## config.mk

```make
export PLATFORM = ihp-sg13g2
export DESIGN_NAME = uart_tx_arbiter
export DESIGN_NICKNAME = d
export VERILOG_FILES = /design/src/rtl/uart_pkg.sv /design/src/rtl/rr_pick.sv /design/src/rtl/uart_tx_arbiter.sv
export SDC_FILE = /design/constraint.sdc
export NUM_CORES = 1
export LEC_CHECK = 0
export ABC_AREA = 1
export BUFFER_PORTS_ARGS = -buffer_cell sg13g2_buf_2
export CAP_MARGIN = 15
export CORE_AREA = 17 17 80 83
export CTS_CLUSTER_DIAMETER = 100
export DETAILED_ROUTE_END_ITERATION = 10
export DIE_AREA = 0 0 97 100
export GPL_TIMING_DRIVEN = 0
export PLACE_DENSITY_LB_ADDON = 0.1
export SLEW_MARGIN = 20
export SYNTH_ARGS = -nofsm -noshare
export SYNTH_HDL_FRONTEND = slang
export SYNTH_SLANG_ARGS = --single-unit
export TNS_END_PERCENT = 1
```

## constraint.sdc

```tcl
create_clock -name clk -period 0.9 [get_ports clk]
set_input_delay 0.18 -clock clk [delete_from_list [all_inputs] [get_ports clk]]
set_output_delay 0.18 -clock clk [all_outputs]
set_load 0.02 [all_outputs]
```

## src/rtl/uart_pkg.sv

```systemverilog
// Shared types and constants for the UART transmit arbiter.
package uart_pkg;

    localparam int unsigned BYTE_W = 8;

    typedef enum logic [1:0] {
        StIdle,
        StIssue,
        StWaitBusy,
        StWaitDone
    } arb_state_t;

endpackage

```

## src/rtl/rr_pick.sv

```systemverilog
// Combinational round-robin picker: first set request at or above ptr, wrapping to 0.
module rr_pick #(
    parameter int unsigned N = 2,
    localparam int unsigned IW = $clog2(N)
) (
    input  logic [N-1:0]  req,
    input  logic [IW-1:0] ptr,
    output logic [N-1:0]  gnt,
    output logic [IW-1:0] idx,
    output logic          any
);

    logic [IW-1:0] cand;

    always_comb begin
        gnt  = '0;
        idx  = '0;
        any  = 1'b0;
        cand = '0;
        for (int unsigned i = 0; i < N; i++) begin
            cand = IW'((32'(ptr) + i) % N);
            if (!any && req[cand]) begin
                any       = 1'b1;
                gnt[cand] = 1'b1;
                idx       = cand;
            end
        end
    end

endmodule

```

## src/rtl/uart_tx_arbiter.sv

```systemverilog
// Round-robin arbiter feeding bytes from several requesters to one UART transmitter.
// Define UART_ARB_PKT_LOCK_EN to hold the grant on one requester until its req_last byte.
module uart_tx_arbiter
    import uart_pkg::*;
#(
    parameter int unsigned REQ_NUM   = 2,
    parameter int unsigned BUSY_WAIT = 4,
    localparam int unsigned IDW      = $clog2(REQ_NUM)
) (
    input  logic                      clk,
    input  logic                      rst_n,
    input  logic [REQ_NUM-1:0]        req_valid,
    input  logic [REQ_NUM*BYTE_W-1:0] req_data,
    input  logic [REQ_NUM-1:0]        req_last,
    output logic [REQ_NUM-1:0]        req_ready,
    output logic [IDW-1:0]            grant_id,
    output logic                      send_en,
    output logic [BYTE_W-1:0]         send_data,
    input  logic                      send_busy,
    output logic                      arb_busy
);

    localparam int unsigned CW = $clog2(BUSY_WAIT + 1);

    arb_state_t        state_q;
    logic [IDW-1:0]    ptr_q;
    logic [IDW-1:0]    grant_q;
    logic              send_en_q;
    logic [BYTE_W-1:0] data_q;
    logic              arb_busy_q;
    logic [CW-1:0]     cnt_q;

    logic [REQ_NUM-1:0] cand_req;
    logic [REQ_NUM-1:0] pick_gnt;
    logic [IDW-1:0]     pick_idx;
    logic               pick_any;
    logic               can_accept;
    logic               xfer;
    logic [BYTE_W-1:0]  win_data;
    logic [IDW-1:0]     ptr_next;

`ifdef UART_ARB_PKT_LOCK_EN
    logic               lock_q;
    logic [IDW-1:0]     lock_id_q;
    logic [REQ_NUM-1:0] lock_mask;

    // While a packet is open only its owner may be picked; others wait.
    always_comb begin
        lock_mask            = '0;
        lock_mask[lock_id_q] = 1'b1;
        cand_req             = lock_q ? (req_valid & lock_mask) : req_valid;
    end
`else
    logic unused_last;
    assign unused_last = ^req_last;
    assign cand_req    = req_valid;
`endif

    rr_pick #(
        .N(REQ_NUM)
    ) u_pick (
        .req(cand_req),
        .ptr(ptr_q),
        .gnt(pick_gnt),
        .idx(pick_idx),
        .any(pick_any)
    );

    // Gating with rst_n keeps the accept strobe quiet while reset is held.
    assign can_accept = rst_n && (state_q == StIdle) && !send_busy;
    assign req_ready  = can_accept ? pick_gnt : '0;
    assign xfer       = can_accept && pick_any;
    assign ptr_next   = (32'(pick_idx) == REQ_NUM - 1) ? '0 : pick_idx + 1'b1;

    always_comb begin
        win_data = '0;
        for (int unsigned i = 0; i < REQ_NUM; i++) begin
            if (pick_gnt[i]) begin
                win_data = win_data | req_data[i*BYTE_W +: BYTE_W];
            end
        end
    end

    always_ff @(posedge clk) begin
        if (!rst_n) begin
            state_q    <= StIdle;
            ptr_q      <= '0;
            grant_q    <= '0;
            send_en_q  <= 1'b0;
            data_q     <= '0;
            arb_busy_q <= 1'b0;
            cnt_q      <= '0;
`ifdef UART_ARB_PKT_LOCK_EN
            lock_q     <= 1'b0;
            lock_id_q  <= '0;
`endif
        end else begin
            send_en_q <= 1'b0;
            unique case (state_q)
                StIdle: begin
                    if (xfer) begin
                        data_q     <= win_data;
                        grant_q    <= pick_idx;
                        ptr_q      <= ptr_next;
                        send_en_q  <= 1'b1;
                        arb_busy_q <= 1'b1;
                        state_q    <= StIssue;
`ifdef UART_ARB_PKT_LOCK_EN
                        lock_q     <= ~|(req_last & pick_gnt);
                        lock_id_q  <= pick_idx;
`endif
                    end
                end
                StIssue: begin
                    cnt_q   <= '0;
                    state_q <= StWaitBusy;
                end
                StWaitBusy: begin
                    // Give up waiting for busy after BUSY_WAIT cycles so a silent UART cannot stall us.
                    if (send_busy || cnt_q == CW'(BUSY_WAIT - 1)) begin
                        state_q <= StWaitDone;
                    end else begin
                        cnt_q <= cnt_q + 1'b1;
                    end
                end
                StWaitDone: begin
                    if (!send_busy) begin
                        arb_busy_q <= 1'b0;
                        state_q    <= StIdle;
                    end
                end
                default: begin
                    arb_busy_q <= 1'b0;
                    state_q    <= StIdle;
                end
            endcase
        end
    end

    assign grant_id  = grant_q;
    assign send_en   = send_en_q;
    assign send_data = data_q;
    assign arb_busy  = arb_busy_q;

endmodule
```

## ihp-sg13g2_excerpts/config.mk

```make
# Some lines of ihp-sg13g2/config.mk
# The design's config.mk overrides what is set with ?=.
export DONT_USE_CELLS += \
sg13g2_lgcp_1 \
sg13g2_sighold \
sg13g2_slgcp_1 \
sg13g2_dfrbp_2
export MIN_ROUTING_LAYER    ?= Metal2
export MAX_ROUTING_LAYER    ?= Metal5
```

## ihp-sg13g2_excerpts/tech.lef

```lef
# Some lines of ihp-sg13g2/lef/sg13g2_tech.lef
LAYER Metal1
  TYPE ROUTING ;
  DIRECTION HORIZONTAL ;
  PITCH 0.42 ;
  WIDTH 0.16 ;
END Metal1
LAYER Metal2
  TYPE ROUTING ;
  DIRECTION VERTICAL ;
  PITCH 0.48 ;
  WIDTH 0.20 ;
END Metal2
LAYER Metal3
  TYPE ROUTING ;
  DIRECTION HORIZONTAL ;
  PITCH 0.42 ;
  WIDTH 0.20 ;
END Metal3
LAYER Metal4
  TYPE ROUTING ;
  DIRECTION VERTICAL ;
  PITCH 0.48 ;
  WIDTH 0.20 ;
END Metal4
LAYER Metal5
  TYPE ROUTING ;
  DIRECTION HORIZONTAL ;
  PITCH 0.42 ;
  WIDTH 0.20 ;
END Metal5
# Some lines of ihp-sg13g2/lef/sg13g2_stdcell.lef
SITE CoreSite
  CLASS CORE ;
  SIZE 0.48 BY 3.78 ;
END CoreSite
```

## ihp-sg13g2_excerpts/setRC.tcl

```tcl
# Some lines of ihp-sg13g2/setRC.tcl
# Resistance in kohm and capacitance in pF, per um of wire. Final timing uses extracted values instead.
set_layer_rc -layer Metal2 -resistance 2.53519E-03 -capacitance 1.69121E-04
set_layer_rc -layer Metal3 -resistance 1.54329E-03 -capacitance 1.82832E-04
set_layer_rc -layer Metal4 -resistance 6.31424E-04 -capacitance 1.66454E-04
set_layer_rc -layer Metal5 -resistance 6.84051E-04 -capacitance 8.57431E-05
set_wire_rc -signal -resistance 2.07259E-03 -capacitance 1.73072E-04
set_wire_rc -clock -resistance 2.48603E-03 -capacitance 1.44812E-04
```

## ihp-sg13g2_excerpts/cells.lib

```liberty
/* An excerpt, not the whole library; the values are those that the flow read. It holds, for a
   selection of cell families, the type with the most instances after synthesis (run 1). Some cells
   of the worst setup path after layout (run 1) are included. Some of that path's arcs have their
   delay table, in full. The other tables are samples, cut to their first index points. Everything
   else is left out. */
/* ihp-sg13g2/lib/sg13g2_stdcell_typ_1p20V_25C.lib */
library (sg13g2_stdcell_typ_1p20V_25C) {
  delay_model : table_lookup;
  capacitive_load_unit (1,pf);
  leakage_power_unit : "1pW";
  time_unit : "1ns";
  voltage_unit : "1V";
  input_threshold_pct_fall : 50;
  input_threshold_pct_rise : 50;
  nom_temperature : 25;
  nom_voltage : 1.2;
  output_threshold_pct_fall : 50;
  output_threshold_pct_rise : 50;
  slew_lower_threshold_pct_fall : 20;
  slew_lower_threshold_pct_rise : 20;
  slew_upper_threshold_pct_fall : 80;
  slew_upper_threshold_pct_rise : 80;
  operating_conditions (sg13g2_stdcell_typ_1p20V_25C) {
    process : 1;
    temperature : 25;
    voltage : 1.2;
  }
  lu_table_template (TIMING_DELAY_7x7ds1) {
    variable_1 : input_net_transition;
    variable_2 : total_output_net_capacitance;
  }
  power_lut_template (passive_POWER_7x1ds1) {
    variable_1 : input_transition_time;
  }
  cell (sg13g2_a21oi_1) {
    area : 9.072;
    cell_leakage_power : 114.477;
    pin (Y) {
      direction : "output";
      function : "!((A1*A2)+B1)";
      max_capacitance : 0.3;
    }
    pin (A1) {
      direction : "input";
      capacitance : 0.00301392;
    }
    pin (A2) {
      direction : "input";
      capacitance : 0.00304949;
    }
    pin (B1) {
      direction : "input";
      capacitance : 0.00287829;
    }
  }
  cell (sg13g2_buf_8) {
    area : 23.5872;
    pin (X) {
      direction : "output";
      function : "A";
      max_capacitance : 2.4;
      timing () {
        related_pin : "A";
        timing_sense : positive_unate;
        timing_type : combinational;
        cell_rise (TIMING_DELAY_7x7ds1) {
          index_1 ("0.0186, 0.0966, 0.174, 0.3294, 0.6408, 1.263, 2.5074");
          index_2 ("0.001, 0.1872, 0.312, 0.5184, 0.864, 1.44, 2.4");
          values ( \
            "0.0558704, 0.128711, 0.172578, 0.244419, 0.365035, 0.565099, 0.898737", \
            "0.0936785, 0.167695, 0.211413, 0.283443, 0.403843, 0.604508, 0.938082", \
            "0.118276, 0.194256, 0.23788, 0.309986, 0.430223, 0.630608, 0.964049", \
            "0.153844, 0.234287, 0.277558, 0.348997, 0.468887, 0.668695, 1.00243", \
            "0.202884, 0.292883, 0.335451, 0.406911, 0.526009, 0.725633, 1.05896", \
            "0.269509, 0.377137, 0.419155, 0.489546, 0.608051, 0.806617, 1.13888", \
            "0.359444, 0.487487, 0.536873, 0.606497, 0.725066, 0.923544, 1.25452" \
          );
        }
      }
    }
    pin (A) {
      direction : "input";
      capacitance : 0.00856578;
    }
  }
  cell (sg13g2_dfrbpq_1) {
    area : 48.9888;
    cell_leakage_power : 510.516;
    pin (Q) {
      direction : "output";
      function : "IQ";
      max_capacitance : 0.3;
    }
    pin (CLK) {
      direction : "input";
      capacitance : 0.00276968;
      internal_power () {
        rise_power (passive_POWER_7x1ds1) {
          index_1 ("0.0186, 0.0966, 0.174");
          values ( \
            "0.0110468, 0.0106605, 0.0106869" \
          );
        }
      }
    }
    pin (D) {
      direction : "input";
      capacitance : 0.00141962;
    }
    pin (RESET_B) {
      direction : "input";
      capacitance : 0.00508666;
    }
    ff (IQ,IQN) {
      clear : "RESET_B'";
      clocked_on : "CLK";
      next_state : "D";
    }
  }
  cell (sg13g2_nand2_2) {
    area : 10.8864;
    pin (Y) {
      direction : "output";
      function : "!(A*B)";
      max_capacitance : 0.6;
      timing () {
        related_pin : "A";
        timing_sense : negative_unate;
        timing_type : combinational;
        cell_fall (TIMING_DELAY_7x7ds1) {
          index_1 ("0.0186, 0.0966, 0.174, 0.3294, 0.6408, 1.263, 2.5074");
          index_2 ("0.001, 0.0468, 0.078, 0.1296, 0.216, 0.36, 0.6");
          values ( \
            "0.027759, 0.128487, 0.194985, 0.3049, 0.488909, 0.795165, 1.30555", \
            "0.0486642, 0.169885, 0.237191, 0.347275, 0.531201, 0.837848, 1.34838", \
            "0.0604594, 0.205843, 0.277278, 0.388975, 0.572965, 0.879277, 1.39052", \
            "0.0763355, 0.262417, 0.345925, 0.467489, 0.655471, 0.962134, 1.4726", \
            "0.099341, 0.346731, 0.452737, 0.598365, 0.809961, 1.12933, 1.64114", \
            "0.131764, 0.467953, 0.607116, 0.796369, 1.05556, 1.42464, 1.97195", \
            "0.178595, 0.631576, 0.82412, 1.07624, 1.41814, 1.88283, 2.53313" \
          );
        }
      }
    }
    pin (A) {
      direction : "input";
      capacitance : 0.00559162;
    }
    pin (B) {
      direction : "input";
      capacitance : 0.00571313;
    }
  }
  cell (sg13g2_nor3_2) {
    area : 16.3296;
    pin (Y) {
      direction : "output";
      function : "!(A+B+C)";
      max_capacitance : 0.6;
      timing () {
        related_pin : "C";
        timing_sense : negative_unate;
        timing_type : combinational;
        cell_rise (TIMING_DELAY_7x7ds1) {
          index_1 ("0.0186, 0.0966, 0.174, 0.3294, 0.6408, 1.263, 2.5074");
          index_2 ("0.001, 0.0468, 0.078, 0.1296, 0.216, 0.36, 0.6");
          values ( \
            "0.0462979, 0.253526, 0.390759, 0.617562, 0.997037, 1.62928, 2.68308", \
            "0.0695274, 0.282839, 0.420789, 0.648393, 1.02916, 1.66096, 2.71514", \
            "0.0837911, 0.313448, 0.451341, 0.678827, 1.05892, 1.69223, 2.74592", \
            "0.103388, 0.372808, 0.514885, 0.74282, 1.1224, 1.75539, 2.80949", \
            "0.131708, 0.469908, 0.631673, 0.872589, 1.25616, 1.88833, 2.94145", \
            "0.171893, 0.606864, 0.806901, 1.08925, 1.50625, 2.1514, 3.20189", \
            "0.229713, 0.794729, 1.05377, 1.40776, 1.91268, 2.63493, 3.73142" \
          );
        }
      }
    }
    pin (A) {
      direction : "input";
      capacitance : 0.00575969;
    }
    pin (B) {
      direction : "input";
      capacitance : 0.0057518;
    }
    pin (C) {
      direction : "input";
      capacitance : 0.00557185;
    }
  }
  cell (sg13g2_o21ai_1) {
    area : 9.072;
    cell_leakage_power : 126.64;
    pin (Y) {
      direction : "output";
      function : "!((A1+A2)*B1)";
      max_capacitance : 0.3;
    }
    pin (A1) {
      direction : "input";
      capacitance : 0.00337155;
    }
    pin (A2) {
      direction : "input";
      capacitance : 0.0033406;
    }
    pin (B1) {
      direction : "input";
      capacitance : 0.00320963;
    }
  }
}
```

# --- The excerpt's cells in the synthesized netlist (run 1) ---
synth_cells_by_type:
  columns: ["lib_cell", "count", "area_um2"]
  rows:
  - ["dfrbpq_1", 17, 832.8]
  - ["a21oi_1", 17, 154.2]
  - ["o21ai_1", 10, 90.7]
  - ["nand2_2", 3, 32.7]
  - ["buf_8", 2, 47.2]
  - ["nor3_2", 1, 16.3]
  - ["other types (15)", 44, 377.1]
  - ["all cells", 94, 1551.0]

# --- Worst setup path after layout (run 1), arc by arc ---
# Loads are pin plus wire capacitance. Wire resistance can move a delay away from a plain table lookup.
layout_launch:
  path_type: "register -> output"
  launch_clock_arrival_ns: 0.1941
layout_path_arcs:
  columns: ["lib_cell", "arc", "edge_in_out", "input_wire_delay_ns", "input_slew_ns", "fanout", "load_cap_pF", "arc_delay_ns"]
  rows:
  - ["dfrbpq_2", "CLK to Q", "rise to fall", 0.0000, 0.0574, 2, 0.0130, 0.2018]
  - ["nor2_2", "A to Y", "fall to rise", 0.0002, 0.0332, 2, 0.0096, 0.0698]
  - ["inv_2", "A to Y", "rise to fall", 0.0001, 0.0575, 1, 0.0059, 0.0330]
  - ["nor3_2", "C to Y", "fall to rise", 0.0000, 0.0214, 2, 0.0136, 0.1040]
  - ["buf_8", "A to X", "rise to rise", 0.0002, 0.1175, 2, 0.0217, 0.1086]
  - ["buf_16", "A to X", "rise to rise", 0.0001, 0.0285, 4, 0.0207, 0.0646]
  - ["nand2_2", "A to Y", "rise to fall", 0.0001, 0.0196, 2, 0.0136, 0.0557]
  - ["inv_2", "A to Y", "fall to rise", 0.0002, 0.0665, 1, 0.0094, 0.0428]
  - ["buf_8", "A to X", "rise to rise", 0.0000, 0.0340, 1, 0.0236, 0.0721]
layout_capture:
  t_arrival_ns: 0.9478
  t_required_ns: 0.7200
  slack_ns: -0.2278

==> flow_metrics.py, run 1 <==
metrics = {
    "layout": {
        "drive_gt1_share_pct": 39.3,
        "antenna_cells": 0,
        "fin_nets": 185,
        "stdcell_area_sq_um": 2250,
        "utilization_pct": 59.6,
        "area_delta_synth_final_pct": 44.9,
        "final_common_cell": "buf_2",
        "fillCellCount": 217,
        "multi_input_area_sq_um": 601,
        "final_cell_mix": "40 x buf_2, 17 x tiehi, 16 x a21oi_1, 15 x dfrbpq_1, 10 x o21ai_1",
        "seqCellArea_sq_um": 836,
        "final_cell_count_no_fill": 163,
    },
    "hold_path": {
        "whs_path_depth": 3,
        "hp-class": "in -> reg",
        "min-delay-start": "rst_n",
        "hold_end": "cnt_q[2]",
    },
    "global_route": {
        "gr-total-overflow": 0,
        "track_usage_pct": 5.73,
        "grt_pass1_vias": 905,
        "grt_pass1_wl_microns": 5700,
        "grt_max_degree": 9,
        "grt_antenna_before_repair": 0,
    },
    "placement": {
        "io_buffers": 33,
        "dp_cells": 147,
        "place_area_sq_um": 2000,
        "place_ws_ns": -0.321,
        "place_congestion": 0.516,
        "dpl.hpwl_microns": 2750,
    },
    "cts": {
        "cts_sinks": 17,
        "cts_tree": "built",
        "worstSkewPairLatency_ns": 0.19,
        "cts_made_buffers": 5,
        "cts.clk_slew.worst_paths_ns": 0.06,
        "cts-htree-levels": 2,
        "ctsLongestPathBuffers": 2,
        "cts-root-buf": "buf_2",
        "cts_hold_buffers": 0,
    },
    "critical_path": {
        "cp.required_ns": 0.72,
        "r2r_slack_ns": -0.10,
        "r2r_cells": 8,
        "critPathLaunchType": "flop",
        "slowest_delay_ns": 0.20,
        "reg2reg_from": "state_q[0]",
        "critPathCaptureType": "primary output",
        "crit_path_cell_trace": "nor2_2 -> inv_2 -> nor3_2 -> buf_8 -> buf_16 -> nand2_2 -> inv_2 -> buf_8",
        "crit_path_max_fanout": 4,
        "timing.rr.end": "send_data[4]",
        "critPathLaunch": "state_q[0]",
        "cp_slowest_cell": "dfrbpq_2",
        "path_buf_inv": 5,
        "cp_data_arrival_time_ns": 0.95,
        "crit_type": "reg -> out",
        "crit_family": "buffers and inverters",
    },
    "route": {
        "drcViolationCount": 0,
        "wl_metal4_microns": 120,
        "detail_route.first_pass.iterations": 4,
        "routed_wl_microns": 3560,
        "vias": 836,
        "via_per_inst": 5.13,
        "wl_metal3_microns": 1380,
        "wl_per_cell_microns": 21.9,
        "postRouteAntennaNets": 0,
        "drtIter0Drc": 47,
        "wl_metal2_microns": 2070,
    },
    "floorplan": {
        "nWellTaps": 0,
        "boundaryPins": 36,
        "rows": 16,
        "initial_core_util_pct": 41.1,
        "core_area_sq_um": 3770,
        "die_w_microns": 97,
        "dieArea_sq_um": 9700,
        "die_h_microns": 100,
    },
    "timing": {
        "hold_viol": 0,
        "tns_ns": -0.942,
        "max_freq_mhz": 887,
        "rsz0062_at_grt": "true",
        "period_needed_ns": 1.13,
        "relSlewSlack_pct": 86.3,
        "finalWorstSetupSlack_ns": -0.228,
        "drv_fanout": 0,
        "slew_viol_final": 0,
        "setup_violations": 9,
        "finClkSkew_ns": 0.00473,
        "worstMarginPinSlew_ns": 0.343,
        "finalCritPeriodShare_pct": 125,
        "fin_hold_ws_ns": 0.180,
    },
    "outcome": {
        "failed_checks": "negative setup slack",
        "outcome": "finished with violations",
    },
    "yosys": {
        "synth_cells": 94,
        "synthDistinctLibCells": 21,
        "ys_ff_latch": 17,
        "synth_area_sq_um": 1550,
        "ys_warn_count": 1,
        "synthFlopType": "dfrbpq_1",
        "synth-seq-area-share_pct": 53.7,
        "synth.avg_cell_area_sq_um": 16.5,
    },
    "power_and_ir_drop": {
        "pwr_density_cell_nw_per_um2": 976,
        "total_power_mw": 2.19,
        "ir_worst_vdd_uv": 8710,
        "p_leak_nw": 108,
    },
    "flow_run": {
        "cap_violations": 0,
    },
}
power breakdown:
group	internal [mW]	switching, mW	total [mW]
clock network	0.120	0.177	0.297
registers	1.19	0.0464	1.24
logic	0.323	0.335	0.658
area by class of cell:
type / count / share of cell area, %
Sequential cell: 17 / 37.2
Multi-Input combinational cell: 62 / 26.7
Timing Repair Buffer: 45 / 22.1
Tie cell: 17 / 5.49
Inverter: 11 / 3.23
Buffer: 3 / 2.50
Clock buffer: 5 / 2.02
Clock inverter: 3 / 0.726
worst max-delay path by stage:
stage	endpoint	slack (ns)	cells after the start
floorplan	req_ready[0]	0.03	6
global placement	req_ready[0]	-0.1	8
detailed placement	req_ready[0]	-0.32	9
CTS	req_ready[0]	-0.31	8
global route	req_ready[0]	-0.32	8
finish	req_ready[0]	-0.23	8
tightest hold or removal path, stage by stage:
cell and delay [ns]:
buf_2 0.07, nand2_1 0.05, nor2b_1 0.03
Yosys cell counts (2+ instances only):
library cell / count / area (sq um)
a21oi_1: 17 / 154
a22oi_1: 8 / 86.8
buf_8: 2 / 47.2
dfrbpq_1: 17 / 833
inv_1: 7 / 38.1
inv_2: 4 / 29.0
nand2_1: 6 / 43.5
nand2_2: 3 / 32.7
nand2b_1: 3 / 27.2
nand3_1: 3 / 27.2
nor2_1: 4 / 29.0
nor2b_1: 2 / 18.1
o21ai_1: 10 / 90.7
kinds of logic after synthesis:
group	count (synthesis)	synth area share [%]
other	1	0.468
buffers and inverters	14	7.95
and+or+nand+nor	26	15.6
xor gates and xnor gates	1	0.936
DFF	17	53.7
AOI/OAI and AO/OA	35	21.4
repair_timing:
item | in CTS | in global routing
resized for setup | 17 | 4
cloned | 0 | 0
pin swaps | 2 | 2
endpoints found under the setup margin | 13 | 17
setup buffers | 5 | 3
layer usage:
metal	part of all wire [%]	track usage, %	up-vias
Metal5	0	0	-
Metal4	3.4	0.213	0
Metal3	39	8.09	20
Metal2	58	15.8	363
Metal1	-	-	453
sequential cells by signal, summed over array words and instances (netlist names):
| name | count |
|---|---|
| arb_busy | 1 |
| send_data | 8 |
| state_q | 2 |
| ptr_q | 1 |
| cnt_q | 3 |
| grant_id | 1 |
| send_en | 1 |
(Power assumes the default switching activity.)
==> run 2, diff against run 1 <==
--- a/config.mk
+++ b/config.mk
@@ -5,7 +5,6 @@
 export SDC_FILE = /design/constraint.sdc
 export NUM_CORES = 1
 export LEC_CHECK = 0
-export ABC_AREA = 1
 export BUFFER_PORTS_ARGS = -buffer_cell sg13g2_buf_2
 export CAP_MARGIN = 15
 export CORE_AREA = 17 17 80 83
==> run 2 against run 1 <==
Compared with the run above:
- the run still ends with negative setup slack unresolved
- via count fell by 0.48%
- clock-buffer cell count did not move
- final area rose by 5.9%
- non-clock buffer count rose by 3
- sequential power fell by 11%
- cell count did not move
- worst hold slack got worse by 0.019 ns
- first-iteration DRC count fell by 2.1%
- worst setup slack improved by 0.12 ns
- routed wire length fell by 6.3%
- combinational power fell by 58%
- clock skew rose by 0.0019 ns
- critical path type unchanged
==> flow_metrics.py, run 2 <==
metrics = {
    "outcome": {
        "outcome": "finished with violations",
        "failed_checks": "negative setup slack",
    },
    "critical_path": {
        "crit_type": "reg -> out",
        "critPathCaptureType": "primary output",
        "cp_data_arrival_time_ns": 0.83,
        "critPathLaunchType": "flop",
        "cp.required_ns": 0.72,
        "crit_path_max_fanout": 3,
    },
    "placement": {
        "io_buffers": 32,
        "dpl.hpwl_microns": 2530,
        "place_ws_ns": -0.620,
        "place_congestion": 0.455,
    },
    "cts": {
        "cts_made_buffers": 5,
        "worstSkewPairLatency_ns": 0.19,
        "cts-htree-levels": 2,
        "cts_tree": "built",
        "cts_hold_buffers": 0,
        "ctsLongestPathBuffers": 2,
        "cts-root-buf": "buf_2",
        "cts_sinks": 17,
        "cts.clk_slew.worst_paths_ns": 0.06,
    },
    "power_and_ir_drop": {
        "p_leak_nw": 104,
        "power.share.clock_pct": 17.6,
        "ir_worst_vdd_uv": 8210,
        "p_int_mw": 1.34,
        "switchingPower_uw": 330,
        "swShare_pct": 19.7,
        "combinationalPowerShare_pct": 16.6,
        "seq_power_share_pct": 65.8,
        "total_power_mw": 1.67,
        "pwr_density_cell_nw_per_um2": 702,
    },
    "yosys": {
        "ys_ff_latch": 17,
        "synthDistinctLibCells": 22,
        "synthFlopType": "dfrbpq_1",
        "synth_top_area_cell": "dfrbpq_1",
        "yosys-top-cells-area": "dfrbpq_1 50%, nor3_2 8.9%, a221oi_1 7.9%",
        "synth_top_area_share_pct": 50.2,
        "synth_most_common_cell": "dfrbpq_1",
        "synth-seq-area-share_pct": 50.2,
        "synth.avg_cell_area_sq_um": 18.0,
        "synth_cells": 92,
        "ys_top_cells_by_count": "17 x dfrbpq_1, 9 x a221oi_1, 9 x nor2_2, 9 x nor3_2",
        "synth_area_sq_um": 1660,
        "ys_warn_count": 1,
    },
    "timing": {
        "worstMarginPinSlew_ns": 0.250,
        "relSlewSlack_pct": 90.0,
        "finalWorstSetupSlack_ns": -0.111,
        "rsz0062_at_grt": "true",
        "finalCritPeriodShare_pct": 112,
        "slew_viol_final": 0,
        "period_needed_ns": 1.01,
        "setup_violations": 10,
        "max_freq_mhz": 989,
        "hold_viol": 0,
        "finClkSkew_ns": 0.00661,
        "fin_hold_ws_ns": 0.160,
        "drv_fanout": 0,
    },
    "route": {
        "wl_metal4_microns": 55,
        "routed_wl_microns": 3340,
        "postRouteAntennaNets": 0,
        "vias": 832,
        "drcViolationCount": 0,
        "wl_per_cell_microns": 20.5,
        "drtIter0Drc": 46,
        "detail_route.first_pass.iterations": 4,
        "wl_metal2_microns": 1780,
        "wl_metal3_microns": 1500,
        "via_per_inst": 5.10,
    },
    "floorplan": {
        "rows": 16,
        "dieArea_sq_um": 9700,
        "boundaryPins": 36,
        "die_h_microns": 100,
        "core_area_sq_um": 3770,
        "initial_core_util_pct": 44.0,
        "die_w_microns": 97,
        "nWellTaps": 0,
    },
    "layout": {
        "fin_nets": 185,
        "area_delta_synth_final_pct": 43.4,
        "final_cell_mix": "36 x buf_2, 17 x tiehi, 14 x dfrbpq_1, 12 x buf_1",
        "final_common_cell": "buf_2",
        "drive_gt1_share_pct": 43.6,
        "fillCellCount": 197,
        "largest_reg_flops": 8,
        "antenna_cells": 0,
    },
    "global_route": {
        "grt_antenna_before_repair": 0,
        "metal3_usage_pct": 8.36,
        "grt_pass1_vias": 864,
        "grt_pass1_wl_microns": 5390,
        "use_metal4_pct": 0,
        "grt_max_degree": 9,
        "metal2_usage_pct": 13.7,
        "gr-total-overflow": 0,
        "track_usage_pct": 5.32,
        "grt_busiest_layer": "Metal2",
    },
    "flow_run": {
        "cap_violations": 0,
    },
    "hold_path": {
        "hp-class": "in -> reg",
    },
}
[run 2: layout make-up]
class	count	area [sq um]	area share, %
sequential	17	838	35.2
tie	17	123	5.18
clock buffer	5	45.4	1.91
timing repair buffer	49	544	22.9
clock inverter	3	16.3	0.686
buffer	2	38.1	1.60
multi-input combinational	67	746	31.3
inverter	3	29.0	1.22
[run 2: kinds of logic after synthesis]
| group | count (synthesis) | share of synthesized area [%] |
|---|---|---|
| other | 1 | 0.437 |
| buffers and inverters | 7 | 4.92 |
| flip-flops | 17 | 50.2 |
| AND/OR/NAND/NOR | 45 | 29.3 |
| AO/OA/AOI/OAI | 22 | 15.2 |
[run 2: path summary, 6_finish.rpt]
kind	start	to	slack, ns	cells past startpoint
worst min-delay path	rst_n	cnt_q[0]	0.16	3
worst min register to register	send_data[0]	send_data[0]	0.31	2
worst max register to register	ptr_q	grant_id	-0.09	9
worst max-delay path	ptr_q	req_ready[1]	-0.11	5
[run 2: repair_timing]
item,CTS,global route
resized for setup,21,3
pin swaps,3,0
endpoints found under the setup margin,12,11
setup buffers,8,3
[run 2: critical path, cell delays in order, from the launching register on]
cell and delay (ns):
dfrbpq_2 0.20, nand2b_1 0.07, and2_2 0.11, buf_8 0.07
and2_2 0.11, buf_8 0.08
[run 2: stage by stage]
step           setup TNS (ns)  util, %  instances  area (sq um)
2_1_floorplan               0        -        108          1780
3_3_place_gp           -0.337     54.8        140          2070
3_5_place_dp            -5.58     55.9        146          2110
4_1_cts                -0.578     62.3        160          2350
5_1_grt                 -1.06     63.1        163          2380
6_report               -0.546     63.1        163          2380
[run 2: metal layers]
| layer | part of all wire, % | vias up |
|---|---|---|
| Metal5 | 0 | - |
| Metal3 | 45 | 11 |
| Metal2 | 53 | 355 |
| Metal4 | 1.6 | 0 |
| Metal1 | - | 466 |
[run 2: power groups by stage]
stage / sequential (mW) / clock (mW) / combinational [mW]
after floorplan: 1.14 / 0 / 0.117
after global placement: 1.12 / 0 / 0.215
after detailed placement: 1.12 / 0 / 0.225
after CTS: 1.10 / 0.309 / 0.270
after global routing: 1.10 / 0.352 / 0.305
final: 1.10 / 0.294 / 0.277
==> run 3, diff against run 2 <==
--- a/config.mk
+++ b/config.mk
@@ -13,8 +13,8 @@
 export DIE_AREA = 0 0 97 100
 export GPL_TIMING_DRIVEN = 0
 export PLACE_DENSITY_LB_ADDON = 0.1
-export SLEW_MARGIN = 20
 export SYNTH_ARGS = -nofsm -noshare
 export SYNTH_HDL_FRONTEND = slang
+export SYNTH_HIERARCHICAL = 1
 export SYNTH_SLANG_ARGS = --single-unit
 export TNS_END_PERCENT = 1
==> run 3 against run 2 <==
Compared with the run above:
- the flow still finishes with violations (negative setup slack)
- final area is 1.3% higher
- worst hold slack gained 0.036 ns
- synthesized cell count is 12% higher
- combinational power up 6%
- routed wire length rose by 6.7%
- die area stayed put
- critical endpoint unchanged
- sequential share of layout area is 0.45 points lower
- clock-buffer cell count unchanged
- clock power is 4% higher
- register-to-register slack worse by 0.05 ns
- power rose by 2.3%
==> flow_metrics.py, run 3 <==
metrics = {
    "outcome": {
        "outcome": "finished with violations",
        "failed_checks": "negative setup slack",
    },
    "floorplan": {
        "dieArea_sq_um": 9700,
        "initial_core_util_pct": 45.6,
        "boundaryPins": 36,
        "rows": 16,
        "core_area_sq_um": 3770,
        "die_w_microns": 97,
        "nWellTaps": 0,
        "die_h_microns": 100,
    },
    "timing": {
        "drv_fanout": 0,
        "slew_viol_final": 0,
        "hold_viol": 0,
        "worstMarginPinSlew_ns": 0.219,
        "tns_ns": -1.51,
        "relSlewSlack_pct": 91.2,
        "period_needed_ns": 1.04,
        "rsz0062_at_grt": "true",
        "finalCritPeriodShare_pct": 115,
        "fin_hold_ws_ns": 0.196,
        "max_freq_mhz": 965,
        "finalWorstSetupSlack_ns": -0.136,
        "setup_violations": 16,
        "finClkSkew_ns": 0.00759,
    },
    "critical_path": {
        "critPathLaunchType": "flop",
        "critPathCaptureType": "primary output",
        "cp_slowest_cell": "dfrbpq_2",
        "path_buf_inv": 2,
        "crit_type": "reg -> out",
        "cp.required_ns": 0.72,
        "cp_data_arrival_time_ns": 0.86,
        "crit_path_cell_trace": "buf_16 -> nor4_2 -> and2_1 -> buf_8",
        "crit_path_max_fanout": 3,
        "crit_family": "simple AND/OR/NAND/NOR gates",
        "slowest_delay_ns": 0.22,
    },
    "global_route": {
        "track_usage_pct": 5.82,
        "grt_max_degree": 9,
        "gr-total-overflow": 0,
        "grt_pass1_wl_microns": 5760,
        "grt_pass1_vias": 920,
        "grt_antenna_before_repair": 0,
    },
    "yosys": {
        "synth_area_sq_um": 1720,
        "ys_ff_latch": 17,
        "synth_top_area_share_pct": 48.4,
        "synth_most_common_cell": "dfrbpq_1",
        "synthDistinctLibCells": 23,
        "synth-seq-area-share_pct": 48.4,
        "synth.avg_cell_area_sq_um": 16.7,
        "synth_cells": 103,
        "ys_top_cells_by_count": "17 x dfrbpq_1, 16 x inv_1, 15 x and2_1",
        "synthFlopType": "dfrbpq_1",
        "ys_warn_count": 4,
        "yosys-top-cells-area": "dfrbpq_1 48%, mux2_1 11%, and2_1 7.9%",
        "synth_top_area_cell": "dfrbpq_1",
    },
    "route": {
        "detail_route.first_pass.iterations": 4,
        "top_layer": "Metal4",
        "via_per_inst": 4.94,
        "wl_metal4_microns": 68,
        "drcViolationCount": 0,
        "postRouteAntennaNets": 0,
        "wl_metal3_microns": 1540,
        "wl_per_cell_microns": 21.2,
        "vias": 830,
        "routed_wl_microns": 3560,
        "wl_metal2_microns": 1950,
        "drtIter0Drc": 31,
    },
    "layout": {
        "antenna_cells": 0,
        "largest_reg_flops": 8,
        "drive_gt1_share_pct": 30.4,
        "area_delta_synth_final_pct": 40.2,
        "fin_nets": 190,
        "fillCellCount": 209,
        "final_cell_mix": "36 x buf_2, 19 x inv_1, 17 x tiehi, 15 x and2_1, 14 x dfrbpq_1",
        "stdcell_area_sq_um": 2410,
        "final_common_cell": "buf_2",
        "final_cell_count_no_fill": 168,
    },
    "cts": {
        "cts_sinks": 17,
        "cts_hold_buffers": 0,
        "cts_made_buffers": 5,
        "cts_tree": "built",
        "cts-root-buf": "buf_2",
        "ctsLongestPathBuffers": 2,
        "cts.clk_slew.worst_paths_ns": 0.06,
        "cts-htree-levels": 2,
        "worstSkewPairLatency_ns": 0.20,
    },
    "power_and_ir_drop": {
        "p_leak_nw": 99.2,
        "ir_worst_vdd_uv": 4770,
        "pwr_density_cell_nw_per_um2": 709,
        "total_power_mw": 1.71,
    },
    "placement": {
        "place_congestion": 0.489,
        "dpl.hpwl_microns": 2740,
        "dp_cells": 156,
        "io_buffers": 32,
        "place_area_sq_um": 2160,
    },
    "flow_run": {
        "cap_violations": 0,
    },
    "hold_path": {
        "hp-class": "in -> reg",
    },
}
run 3: cell families after synthesis:
| logic type | count (synthesis) | share of synthesized area [%] |
|---|---|---|
| AND/OR/NAND/NOR | 35 | 19.1 |
| buffers and inverters | 23 | 11.6 |
| flip-flops | 17 | 48.4 |
| other | 1 | 0.422 |
| multiplexers | 10 | 10.6 |
| AO/OA/AOI/OAI | 17 | 9.90 |
run 3: worst paths after layout:
check | start | endpoint | slack (ns) | cells past startpoint
worst max-delay path | state_q[1] | req_ready[1] | -0.14 | 4
worst min register to register | cnt_q[2] | cnt_q[2] | 0.33 | 2
worst min-delay path | send_busy | state_q[0] | 0.20 | 3
worst max register to register | state_q[1] | ptr_q | -0.14 | 7
run 3: area by class of cell:
cell class                 instances  area [sq um]  area share [%]
sequential                        17           838            34.8
multi-input combinational         62           702            29.1
timing repair buffer              44           524            21.7
tie                               17           123            5.12
inverter                          16          87.1            3.61
buffer                             4          74.4            3.09
clock buffer                       5          45.4            1.88
clock inverter                     3          16.3           0.677
run 3: per-layer routing:
layer	vias up	GRT usage [%]
Metal1	467	-
Metal2	349	14.3
Metal3	14	9.65
Metal4	0	0
Metal5	-	0
run 3: where the power goes:
group	switching (mW)	internal [mW]
clock network	0.185	0.120
logic	0.130	0.165
registers	0.0230	1.09
run 3: worst reg2reg max path, stage delays in order, from the launching register on:
cell and delay [ns]:
dfrbpq_2 0.22, buf_16 0.08, buf_2 0.10, nor2_2 0.05, nand4_1 0.13, buf_4 0.13, buf_16 0.08, mux2_1 0.12
run 3: metrics by stage:
| step | worst slack (ns) | utilization [%] |
|---|---|---|
| 3_3_place_gp | -0.140 | 56.3 |
| 5_1_grt | -0.212 | 63.9 |
| 6_report | -0.136 | 63.9 |
| 2_1_floorplan | 0.0348 | - |
| 4_1_cts | -0.167 | 63.5 |
| 3_5_place_dp | -0.332 | 57.3 |
run 3: repair_timing:
| item | 4_1_cts | 5_1_grt |
|---|---|---|
| setup buffers | 4 | 3 |
| resized for setup | 19 | 5 |
| pin swaps | 6 | 2 |
| endpoints found under the setup margin | 16 | 15 |
